`config.mk`:
```
export PLATFORM = asap7
export DESIGN_NAME = i2s_source
export DESIGN_NICKNAME = d
export VERILOG_FILES = /design/src/rtl/i2s_source.sv
export SDC_FILE = /design/constraint.sdc
export NUM_CORES = 1
export LEC_CHECK = 0
export BUFFER_PORTS_ARGS = -buffer_cell BUFx2_ASAP7_75t_R
export CAP_MARGIN = 10
export CORE_UTILIZATION = 55
export CORNER = TC
export DETAILED_ROUTE_END_ITERATION = 8
export HOLD_SLACK_MARGIN = 6.0
export PLACE_DENSITY = 0.78
export REMOVE_ABC_BUFFERS = 1
export SYNTH_ARGS = -nofsm -noshare
export SYNTH_HDL_FRONTEND = slang
export SYNTH_SLANG_ARGS = --single-unit
```
`constraint.sdc`:
```
# times in ps, capacitances in fF
create_clock -name i2s_master_clk -period 360 [get_ports i2s_master_clk]
set_input_delay 54 -clock i2s_master_clk [delete_from_list [all_inputs] [get_ports i2s_master_clk]]
set_output_delay 54 -clock i2s_master_clk [all_outputs]
set_load 0.5 [all_outputs]
```
`src/rtl/i2s_source.sv`:
```
`default_nettype none
// ============================================================================
//  Module      : i2s_source
//  Description : I2S transmitter. Takes left/right sample pairs from an
//                upstream FIFO handshake and serialises them as 64-bit frames.
//  Revision    : 1.0 - initial release
// ============================================================================
module i2s_source #(
    parameter int SAMPLE_WIDTH = 24,
    parameter int MCLK_PER_BCK = 4
) (
    input  logic                    i2s_master_clk,
    input  logic                    reset,
    input  logic                    enable,
    input  logic                    sample_clk,
    input  logic                    samples_valid,
    input  logic [SAMPLE_WIDTH-1:0] samples_data,
    output logic                    samples_ready,
    output logic                    bck,
    output logic                    lrck,
    output logic                    sdata,
    output logic                    underflow
);

    localparam int              c_PW      = $clog2(MCLK_PER_BCK);
    localparam logic [c_PW-1:0] c_PH_LAST = c_PW'(MCLK_PER_BCK - 1);
    localparam logic [c_PW-1:0] c_PH_HALF = c_PW'(MCLK_PER_BCK / 2);
    localparam logic [5:0]      c_SW      = 6'(SAMPLE_WIDTH);

    // The FIFO handshake is sampled on the master clock; sample_clk is unused.
    logic w_unused_sample_clk;
    assign w_unused_sample_clk = sample_clk;

    // Frame counter c held as (bit index, phase within the bit).
    logic [5:0]              r_bit;
    logic [c_PW-1:0]         r_ph;
    logic                    r_running;
    logic [SAMPLE_WIDTH-1:0] r_left;
    logic [SAMPLE_WIDTH-1:0] r_right;
    logic                    r_have_left;
    logic                    r_pair_full;
    logic [SAMPLE_WIDTH-1:0] r_tx_left;
    logic [SAMPLE_WIDTH-1:0] r_tx_right;

    logic                    w_frame_start;
    logic                    w_accept;
    logic [5:0]              w_bit_next;
    logic [c_PW-1:0]         w_ph_next;
    logic [4:0]              w_k;
    logic [5:0]              w_idx;
    logic [SAMPLE_WIDTH-1:0] w_word;
    logic [SAMPLE_WIDTH-1:0] w_shifted;
    logic                    w_sdata_next;

    assign samples_ready = enable && !r_pair_full && !reset;
    assign w_accept      = samples_valid && samples_ready;

    always_comb begin
        w_frame_start = enable && (!r_running || (r_bit == 6'd63 && r_ph == c_PH_LAST));
        w_bit_next    = r_bit;
        w_ph_next     = r_ph;
        if (!enable || w_frame_start) begin
            w_bit_next = '0;
            w_ph_next  = '0;
        end else if (r_ph == c_PH_LAST) begin
            w_bit_next = r_bit + 6'd1;
            w_ph_next  = '0;
        end else begin
            w_ph_next = r_ph + c_PW'(1);
        end

        // On a frame-start edge k is 0, so the stale shift words never reach sdata.
        w_k          = w_bit_next[4:0];
        w_idx        = c_SW - {1'b0, w_k};
        w_word       = w_bit_next[5] ? r_tx_right : r_tx_left;
        w_shifted    = w_word >> w_idx;
        w_sdata_next = (w_k != 5'd0) && ({1'b0, w_k} <= c_SW) && w_shifted[0];
    end

    always_ff @(posedge i2s_master_clk) begin
        if (reset || !enable) begin
            r_bit       <= '0;
            r_ph        <= '0;
            r_running   <= 1'b0;
            r_left      <= '0;
            r_right     <= '0;
            r_have_left <= 1'b0;
            r_pair_full <= 1'b0;
            r_tx_left   <= '0;
            r_tx_right  <= '0;
            bck         <= 1'b0;
            lrck        <= 1'b0;
            sdata       <= 1'b0;
            underflow   <= 1'b0;
        end else begin
            r_running <= 1'b1;
            r_bit     <= w_bit_next;
            r_ph      <= w_ph_next;
            bck       <= (w_ph_next >= c_PH_HALF);
            lrck      <= w_bit_next[5];
            sdata     <= w_sdata_next;
            underflow <= w_frame_start && !r_pair_full;

            if (w_frame_start) begin
                if (r_pair_full) begin
                    r_tx_left   <= r_left;
                    r_tx_right  <= r_right;
                    r_pair_full <= 1'b0;
                end else begin
                    r_tx_left  <= '0;
                    r_tx_right <= '0;
                end
            end

            // Acceptance cannot coincide with a pair load: ready is low while pair_full.
            if (w_accept) begin
                if (!r_have_left) begin
                    r_left      <= samples_data;
                    r_have_left <= 1'b1;
                end else begin
                    r_right     <= samples_data;
                    r_have_left <= 1'b0;
                    r_pair_full <= 1'b1;
                end
            end
        end
    end

endmodule
`default_nettype wire

```
==> flow_summary.json, run 1 <==
{
  "r2r_setup_slack_ps": 1,
  "wl_per_cell_um": 1.83,
  "dr.first_iter.drc_count": 108,
  "synthTopCellsByArea": "DFFHQNx1 44%, OA211x2 8.5%, OA21x2 7.4%",
  "fin_area_sq_um": 79.8,
  "grt_pass1_wl_um": 2000,
  "ioPinCount": 34,
  "place.gp.congestion": 0.608,
  "layout-drive-gt1-share_pct": 38.5,
  "reg2reg_to": "sdata$_SDFF_PP0_",
  "fin_ws_ps": 1.47,
  "grt_pass1_vias": 4543,
  "cts_buffer_depth": 2,
  "start_kind": "flip-flop",
  "post-route-util_pct": 61.5,
  "finalCriticalPeriod_ps": 359,
  "ys_warn_count": 1,
  "cts_tree": "built",
  "fin_cells": 660,
  "overflow": 0,
  "routed_via_density": 7.15,
  "antennaDiodeCount": 0,
  "die_height_um": 13.5,
  "min_to": "r_right[6]$_SDFFE_PP0P_",
  "clock_skew_ps": 4.78,
  "async_reset_ff_share_pct": 0,
  "synthCells": 535,
  "numCtsBuffers": 9,
  "end_kind": "flip-flop",
  "pre_cts_ws_ps": -1.73,
  "vias": 4719,
  "dpl_cell_area_sq_um": 77.0,
  "rsz0062_at_grt": "true",
  "dr.pass1.iters": 5,
  "port_buffers": 32,
  "nNetsFinal": 600,
  "worstPathArrival_ps": 424,
  "yosysSeqAreaShare_pct": 43.5,
  "cts.sinks": 109,
  "syn2layout_area_growth_pct": 9.31,
  "crit_required_ps": 426,
  "drv_cap": 0,
  "wl_um": 1210,
  "synth_cell_types": 29,
  "placedCellCount": 636,
  "synth.top_cells.by_count": "109 x DFFHQNx1, 55 x OR3x1, 54 x NAND2x1",
  "syn_area_per_cell_sq_um": 0.136,
  "max-vdd-ir-drop_uv": 3000,
  "r2r_cells": 10,
  "hold_class": "input pin to flip-flop",
  "rows": 42,
  "r2r-start": "r_bit[0]$_SDFF_PP0_",
  "synth_top_area_share_pct": 43.5,
  "die_area_sq_um": 183,
  "clkTransAtPathRegs_ps": 32,
  "die_x_um": 13.5,
  "leakagePower_nw": 78.5,
  "setup_viol": 0,
  "ys.flop_type": "DFFHQNx1",
  "ys_ff_latch": 109,
  "worst_slew_pin_slew_ps": 128,
  "synth_top_cell_by_area": "DFFHQNx1",
  "hold_depth": 2,
  "status": "completed",
  "hold_buffers": 0,
  "finalHoldViolCount": 0,
  "insertion_delay_ps": 68,
  "max-slew-margin-rel_pct": 60.1,
  "ant_nets": 0,
  "min_period_over_period_pct": 99.6,
  "start_util_pct": 56.2,
  "track_usage_pct": 8.47,
  "hold_start": "samples_data[6]",
  "htree_num_levels": 3,
  "grt_max_degree": 52,
  "coreArea_sq_um": 130,
  "clock.fmax_mhz": 2790,
  "synth_most_common_cell": "DFFHQNx1",
  "finalMaxSlewViolations": 0,
  "critPathMaxFanout": 5,
  "syn_area_sq_um": 73.0,
  "route.detailed.drc": 0,
  "clock-root-buffer": "BUFx4",
  "tns_ps": 0,
  "p_per_area_nw_per_um2": 7320,
  "dpl.hpwl_um": 827,
  "critPathKind": "flip-flop to flip-flop"
}
[cell usage in the layout (no fill, tap or decap), types with 2 or more instances in the layout]
cell	instances
XNOR2x2	3
BUFx4	9
INVx3	2
NOR2x1	52
OA211x2	53
OAI21x1	7
OR4x1	3
AOI211x1	8
AO21x1	16
BUFx4f	2
DFFHQNx1	109
BUFx2	34
AO221x1	4
AND2x2	9
XOR2x2	5
AND3x1	25
INVx1	11
OR2x2	4
NAND2x1	54
AND4x1	2
OR3x1	55
AOI21x1	5
OA21x2	53
BUFx3	30
BUFx6f	10
[metrics by stage]
step	hold slack [ps]	total power, W
floorplan	66.8	0.000398
global placement	69.0	0.000410
detailed placement	69.3	0.000411
CTS	12.0	0.000586
global route	8.04	0.000597
finish	13.6	0.000584
[routing by layer]
| layer | up-vias | routed length, um | global-route usage (%) |
|---|---|---|---|
| M6 | 0 | 0 | 0 |
| M3 | 185 | 590 | 16.6 |
| M2 | 2567 | 498 | 19.1 |
| M1 | 1940 | - | - |
| M7 | - | 0 | 0 |
| M4 | 27 | 85 | 3.07 |
| M5 | 0 | 32 | 2.65 |
[layout make-up]
type	instances	area, sq um
Inverter	11	0.481
Tap cell	84	2.45
Clock buffer	12	1.31
Fill cell	657	50.0
Timing Repair Buffer	74	6.60
Multi-Input combinational cell	366	36.8
Sequential cell	109	31.8
Clock inverter	4	0.365
[where the power goes]
group / total, W / switching, W / internal (W)
clock: 0.000188 / 0.000117 / 0.0000708
combinational: 0.0000351 / 0.0000220 / 0.0000131
sequential: 0.000361 / 0.00000187 / 0.000359
[worst max-delay path, cell delays in order (launching register included)]
cell	delay [ps]
DFFHQNx1	59
OR4x1	50
BUFx6f	24
BUFx6f	19
XOR2x2	36
AND2x4	23
XNOR2x2	36
OR3x1	35
OR3x1	32
AND4x1	18
AO211x2	23
[flip-flops by register name (all words and copies together), names as in the netlist]
name         count
r_tx_right      24
lrck             1
r_running        1
r_left          24
r_tx_left       24
r_ph             1
bck              1
sdata            1
r_pair_full      1
r_right         24
r_bit            5
underflow        1
r_have_left      1
[worst max-delay path by stage]
stage	start	endpoint	cells after the start
2_1_floorplan	reset	r_left[0]$_SDFFE_PP0P_	4
3_5_place_dp	r_bit[1]$_SDFF_PP0_	sdata$_SDFF_PP0_	10
5_1_grt	r_bit[0]$_SDFF_PP0_	sdata$_SDFF_PP0_	10
3_3_place_gp	r_bit[1]$_SDFF_PP0_	sdata$_SDFF_PP0_	10
4_1_cts	bck$_SDFF_PP0_	sdata$_SDFF_PP0_	9
6_report	r_bit[0]$_SDFF_PP0_	sdata$_SDFF_PP0_	10
[kinds of logic after synthesis]
| kind of cell | share of synthesized area [%] |
|---|---|
| AO/OA/AOI/OAI | 23.5 |
| XOR/XNOR | 1.76 |
| buffers and inverters | 6.15 |
| flip-flops | 43.5 |
| AND/OR/NAND/NOR | 25.0 |
[timing repair]
item,in CTS,in global routing
endpoints found under the setup margin,1,1
cloned,1,0
endpoints found under the hold margin,0,0
pin swaps,5,12
setup buffers,4,3
gates resized for setup,6,5
Power figures use the tool's default switching activity.
==> run 2, diff against run 1 <==
CORE_UTILIZATION = 60   (was 55)
PLACE_DENSITY = 0.81   (was 0.78)
clock period = 370 ps   (was 360 ps; I/O delays follow)
==> run 2 against run 1 <==
  * Hold slack better by 3.3 ps
  * Critical path type unchanged
  * Core utilization rose by 5.3 points
  * First-iteration DRC count is 4.6% higher
  * Clock power rose by 4%
  * Critical path depth shrank 1
  * Power shrank 0.50%
  * Combinational power fell by 3%
  * Largest cell class unchanged
==> flow_summary.json, run 2 (synthesized netlist as in run 1, its figures left out) <==
{
  "critPathMaxStageDelay_ps": 58,
  "cts_tree": "built",
  "nNetsFinal": 594,
  "drv_cap": 0,
  "grt_max_degree": 52,
  "antennaDiodeCount": 0,
  "finalPower_w": 0.000581,
  "finalHoldViolCount": 0,
  "min_period_over_period_pct": 98.8,
  "wl_per_cell_um": 1.86,
  "worst_slew_pin_slew_ps": 153,
  "die_x_um": 13.0,
  "htree_num_levels": 3,
  "r2r-start": "r_bit[0]$_SDFF_PP0_",
  "end_kind": "flip-flop",
  "reg2reg_to": "sdata$_SDFF_PP0_",
  "grt_pass1_vias": 4517,
  "cts_buffer_depth": 2,
  "wl_um": 1210,
  "fin_area_sq_um": 79.1,
  "leakagePower_nw": 76.7,
  "ant_nets": 0,
  "track_usage_pct": 9.31,
  "r2r_setup_slack_ps": 4,
  "vias": 4780,
  "dpl_cell_area_sq_um": 76.9,
  "rows": 40,
  "max-vdd-ir-drop_uv": 4180,
  "syn2layout_area_growth_pct": 8.31,
  "insertion_delay_ps": 67,
  "dr.pass1.iters": 3,
  "grt_pass1_wl_um": 2050,
  "cpMaxStageDelayCell": "DFFHQNx1",
  "die_area_sq_um": 170,
  "crit_top_cell": "OA211x2",
  "hold_class": "input pin to flip-flop",
  "setup_viol": 0,
  "dpl.hpwl_um": 840,
  "overflow": 0,
  "hold_start": "samples_data[2]",
  "hold_buffers": 0,
  "post-route-util_pct": 66.8,
  "status": "completed",
  "p_per_area_nw_per_um2": 7350,
  "r2r_cells": 9,
  "nFillCells": 615,
  "layout-drive-gt1-share_pct": 37.7,
  "routed_via_density": 7.35,
  "dr.first_iter.drc_count": 113,
  "crit_chain": "OR4x1, OA211x2, BUFx6f, AND2x2, AO221x1, OA211x2, OAI21x1, AND5x1, AO211x2",
  "start_kind": "flip-flop",
  "final_cell_mix": "109 x DFFHQNx1, 55 x OR3x1, 54 x NAND2x1",
  "critPathMaxFanout": 7,
  "clock_skew_ps": 4.63,
  "clock-root-buffer": "BUFx4",
  "place.gp.congestion": 0.607,
  "mostFrequentLayoutCell": "DFFHQNx1",
  "finalMaxSlewViolations": 0,
  "hold_depth": 2,
  "min_to": "r_left[2]$_SDFFE_PP0P_",
  "crit_required_ps": 426,
  "start_util_pct": 61.7,
  "fin_ws_ps": 4.46,
  "fin_cells": 650,
  "numCtsBuffers": 9,
  "clkTransAtPathRegs_ps": 30,
  "clock.fmax_mhz": 2740,
  "finalCriticalPeriod_ps": 366,
  "ioPinCount": 34,
  "port_buffers": 32,
  "die_height_um": 13.0,
  "placedCellCount": 632,
  "route.detailed.drc": 0,
  "cts.sinks": 109,
  "worstPathArrival_ps": 421,
  "critPathKind": "flip-flop to flip-flop",
  "max-slew-margin-rel_pct": 52.3,
  "coreArea_sq_um": 118,
  "pre_cts_ws_ps": 8.41
}
-- run 2: cell count changes in the layout (fill, tap and decap cells not counted), sizes merged --
cell,delta
BUF,-3
INV,-3
-- run 2: report_power, final --
part / internal (W) / switching (W) / total [W]
clock: 0.0000857 / 0.000110 / 0.000196
combinational: 0.0000128 / 0.0000212 / 0.0000340
sequential: 0.000349 / 0.00000183 / 0.000351
total: 0.000448 / 0.000133 / 0.000581
-- run 2: through the flow --
stage / TNS, ps / hold slack, ps
final: 0 / 16.9
after CTS: 0 / 14.5
after detailed placement: 0 / 68.7
after global placement: 0 / 69.3
after floorplan: -11868 / 66.8
after global routing: -0.981 / 11.0
-- run 2: critical path, delay by kind of cell, from the launching register on --
family	cells	cell delay, ps
compound gates	5	154
simple gates	3	119
flops	1	58
buf+inv	1	22
-- run 2: worst max-delay path by stage --
stage | from | to | slack (ps) | depth (start not counted)
final | r_bit[0]$_SDFF_PP0_ | sdata$_SDFF_PP0_ | 4 | 9
after global routing | r_bit[0]$_SDFF_PP0_ | sdata$_SDFF_PP0_ | -1 | 9
after CTS | r_bit[3]$_SDFF_PP0_ | sdata$_SDFF_PP0_ | 8 | 9
after detailed placement | r_bit[1]$_SDFF_PP0_ | sdata$_SDFF_PP0_ | 8 | 10
after global placement | r_bit[1]$_SDFF_PP0_ | sdata$_SDFF_PP0_ | 12 | 9
after floorplan | reset | r_left[0]$_SDFFE_PP0P_ | -223 | 4
-- run 2: final cells by class --
class	instances	area [sq um]	share of cell area, %
clock buffers	15	1.75	2.21
clock inverters	1	0.102	0.129
inverters	11	0.481	0.609
multi-input cells	366	36.7	46.5
flip-flops and latches	109	31.8	40.2
well taps	80	2.33	2.95
repair buffers	68	5.89	7.45
-- run 2: what timing repair did --
item                                    4_1_cts  5_1_grt
resized for setup                             0        2
endpoints found under the setup margin        0        1
setup buffers                                 0        2
endpoints found under the hold margin         0        0
-- run 2: metal layers --
metal,wire (um),GRT usage (%)
M2,504,22.0
M3,581,18.3
M4,94,2.32
M5,29,3.04
M6,0,0
M7,0,0
==> run 3, diff against run 2 <==
CELL_PAD_IN_SITES_DETAIL_PLACEMENT = 1   (was not set)
CELL_PAD_IN_SITES_GLOBAL_PLACEMENT = 1   (was not set)
CORE_UTILIZATION = 49   (was 60)
PLACE_DENSITY = not set   (was 0.81)
PLACE_DENSITY_LB_ADDON = 0.1   (was not set)
==> run 3 against run 2 <==
  * Register-to-register slack better by 3 ps
  * First-iteration DRC count fell by 20%
  * Sequential share of layout area shrank 0.15 points
  * Core utilization decreased by 12 points
  * Routed wire length is 12% higher
  * Power up 2.1%
  * Sequential power is essentially flat
  * Die area grew 19%
  * Fmax increased by 0.78%
  * Sequential cell count did not move
==> flow_summary.json, run 3 (synthesized netlist as in run 1, its figures left out) <==
{
  "mostFrequentLayoutCell": "DFFHQNx1",
  "pwr-share-clk_pct": 35.1,
  "insertion_delay_ps": 66,
  "cts_tree": "built",
  "worst_slew_pin_slew_ps": 140,
  "drv_cap": 0,
  "critPathKind": "flip-flop to flip-flop",
  "max-vdd-ir-drop_uv": 2260,
  "finalMaxSlewViolations": 0,
  "grt_pass1_wl_um": 2190,
  "die_x_um": 14.2,
  "end_kind": "flip-flop",
  "grt_pass1_vias": 4612,
  "p_switching_w": 0.000135,
  "syn2layout_area_growth_pct": 8.71,
  "seqPwrFrac_pct": 59.2,
  "routed_via_density": 7.26,
  "hold_start": "samples_data[4]",
  "layout-drive-gt1-share_pct": 37.9,
  "placedCellCount": 636,
  "critPathMaxFanout": 7,
  "ant_nets": 0,
  "cpMaxStageDelayCell": "DFFHQNx1",
  "crit_chain": "OR4x1, BUFx6f, OAI21x1, BUFx6f, OAI21x1, AO221x1, OA211x2, OAI21x1, AND5x1, AO211x2",
  "wl_um": 1350,
  "vias": 4761,
  "min_to": "r_right[4]$_SDFFE_PP0P_",
  "htree_num_levels": 3,
  "port_buffers": 32,
  "setup_viol": 0,
  "seq_area_sq_um": 31.8,
  "wl_per_cell_um": 2.06,
  "fin_cells": 656,
  "status": "completed",
  "dr.first_iter.drc_count": 90,
  "finalPower_w": 0.000593,
  "clkTransAtPathRegs_ps": 30,
  "swShare_pct": 22.7,
  "start_util_pct": 50.6,
  "finalHoldViolCount": 0,
  "numCtsBuffers": 9,
  "grt_max_degree": 52,
  "r2r_setup_slack_ps": 7,
  "r2r_cells": 10,
  "crit_top_cell": "OAI21x1",
  "nFillCells": 1011,
  "rows": 44,
  "clock_skew_ps": 4.46,
  "ioPinCount": 34,
  "start_kind": "flip-flop",
  "cts_buffer_depth": 2,
  "route.detailed.drc": 0,
  "r2r-start": "r_bit[1]$_SDFF_PP0_",
  "p_per_area_nw_per_um2": 7470,
  "min_period_over_period_pct": 98.0,
  "cts.sinks": 109,
  "crit_required_ps": 425,
  "dr.pass1.iters": 2,
  "dpl.hpwl_um": 903,
  "internal_power_w": 0.000458,
  "place.gp.congestion": 0.540,
  "track_usage_pct": 8.53,
  "worstPathArrival_ps": 417,
  "leakagePower_nw": 77.0,
  "hold_class": "input pin to flip-flop",
  "overflow": 0,
  "reg2reg_to": "sdata$_SDFF_PP0_",
  "nNetsFinal": 592,
  "max-slew-margin-rel_pct": 56.4,
  "finalCriticalPeriod_ps": 363,
  "multi_input_area_sq_um": 36.8,
  "hold_depth": 2,
  "coreArea_sq_um": 144,
  "die_height_um": 14.2,
  "final_cell_mix": "109 x DFFHQNx1, 55 x OR3x1, 53 x NAND2x1, 53 x OA21x2, 53 x OA211x2",
  "comb_power_share_pct": 5.6,
  "hold_buffers": 0,
  "antennaDiodeCount": 0,
  "clock-root-buffer": "BUFx4",
  "clock.fmax_mhz": 2760,
  "die_area_sq_um": 202,
  "critPathMaxStageDelay_ps": 58
}
[run 3: layer usage]
metal / GRT usage (%) / wire (um)
M6: 0 / 0
M7: 0 / 0
M3: 17.0 / 651
M4: 1.74 / 70
M5: 2.55 / 29
M2: 20.2 / 602
[run 3: final cells by class]
cell class | instances | area share (%)
timing repair buffer | 66 | 7.22
inverter | 11 | 0.606
multi-input combinational | 366 | 46.4
clock buffer | 15 | 2.39
clock inverter | 1 | 0.129
sequential | 109 | 40.1
tap | 88 | 3.23
[run 3: repair_timing]
item | CTS | global route
endpoints found under the setup margin | 0 | 1
setup buffers | 0 | 3
resized for setup | 0 | 3
[run 3: critical path: cells and delay by family, from the launching register on]
family	cells	cell delay, ps
AO/OA/AOI/OAI	6	148
buffers and inverters	2	52
AND/OR/NAND/NOR	2	91
flip-flops	1	58
[run 3: worst max path at each step]
stage                                         to           startpoint  cells past startpoint  slack, ps
final                           sdata$_SDFF_PP0_  r_bit[1]$_SDFF_PP0_                     10          7
after global routing            sdata$_SDFF_PP0_  r_bit[1]$_SDFF_PP0_                     10         -2
after CTS                       sdata$_SDFF_PP0_  r_bit[1]$_SDFF_PP0_                     10          6
after detailed placement        sdata$_SDFF_PP0_  r_bit[1]$_SDFF_PP0_                     10          7
after floorplan           r_left[0]$_SDFFE_PP0P_                reset                      4       -223
after global placement          sdata$_SDFF_PP0_  r_bit[1]$_SDFF_PP0_                     10         10
[run 3: power groups by stage]
| stage | Sequential (W) | Clock (W) | Combinational (W) |
|---|---|---|---|
| CTS | 0.000351 | 0.000211 | 0.0000336 |
| detailed placement | 0.000367 | 0 | 0.0000335 |
| finish | 0.000351 | 0.000208 | 0.0000335 |
| global placement | 0.000367 | 0 | 0.0000326 |
| global route | 0.000351 | 0.000220 | 0.0000355 |
| floorplan | 0.000367 | 0 | 0.0000205 |
[run 3: metrics by stage]
| stage | setup slack (ps) | instance area, sq um | TNS, ps | utilization [%] | hold WS [ps] |
|---|---|---|---|---|---|
| floorplan | -223 | 69.0 | -11868 | - | 66.8 |
| CTS | 5.90 | 78.9 | 0 | 54.6 | 14.9 |
| global placement | 9.68 | 76.9 | 0 | 53.3 | 69.1 |
| global route | -1.73 | 79.4 | -1.73 | 55.0 | 12.0 |
| detailed placement | 7.16 | 76.9 | 0 | 53.3 | 69.1 |
| finish | 7.31 | 79.4 | 0 | 55.0 | 17.5 |
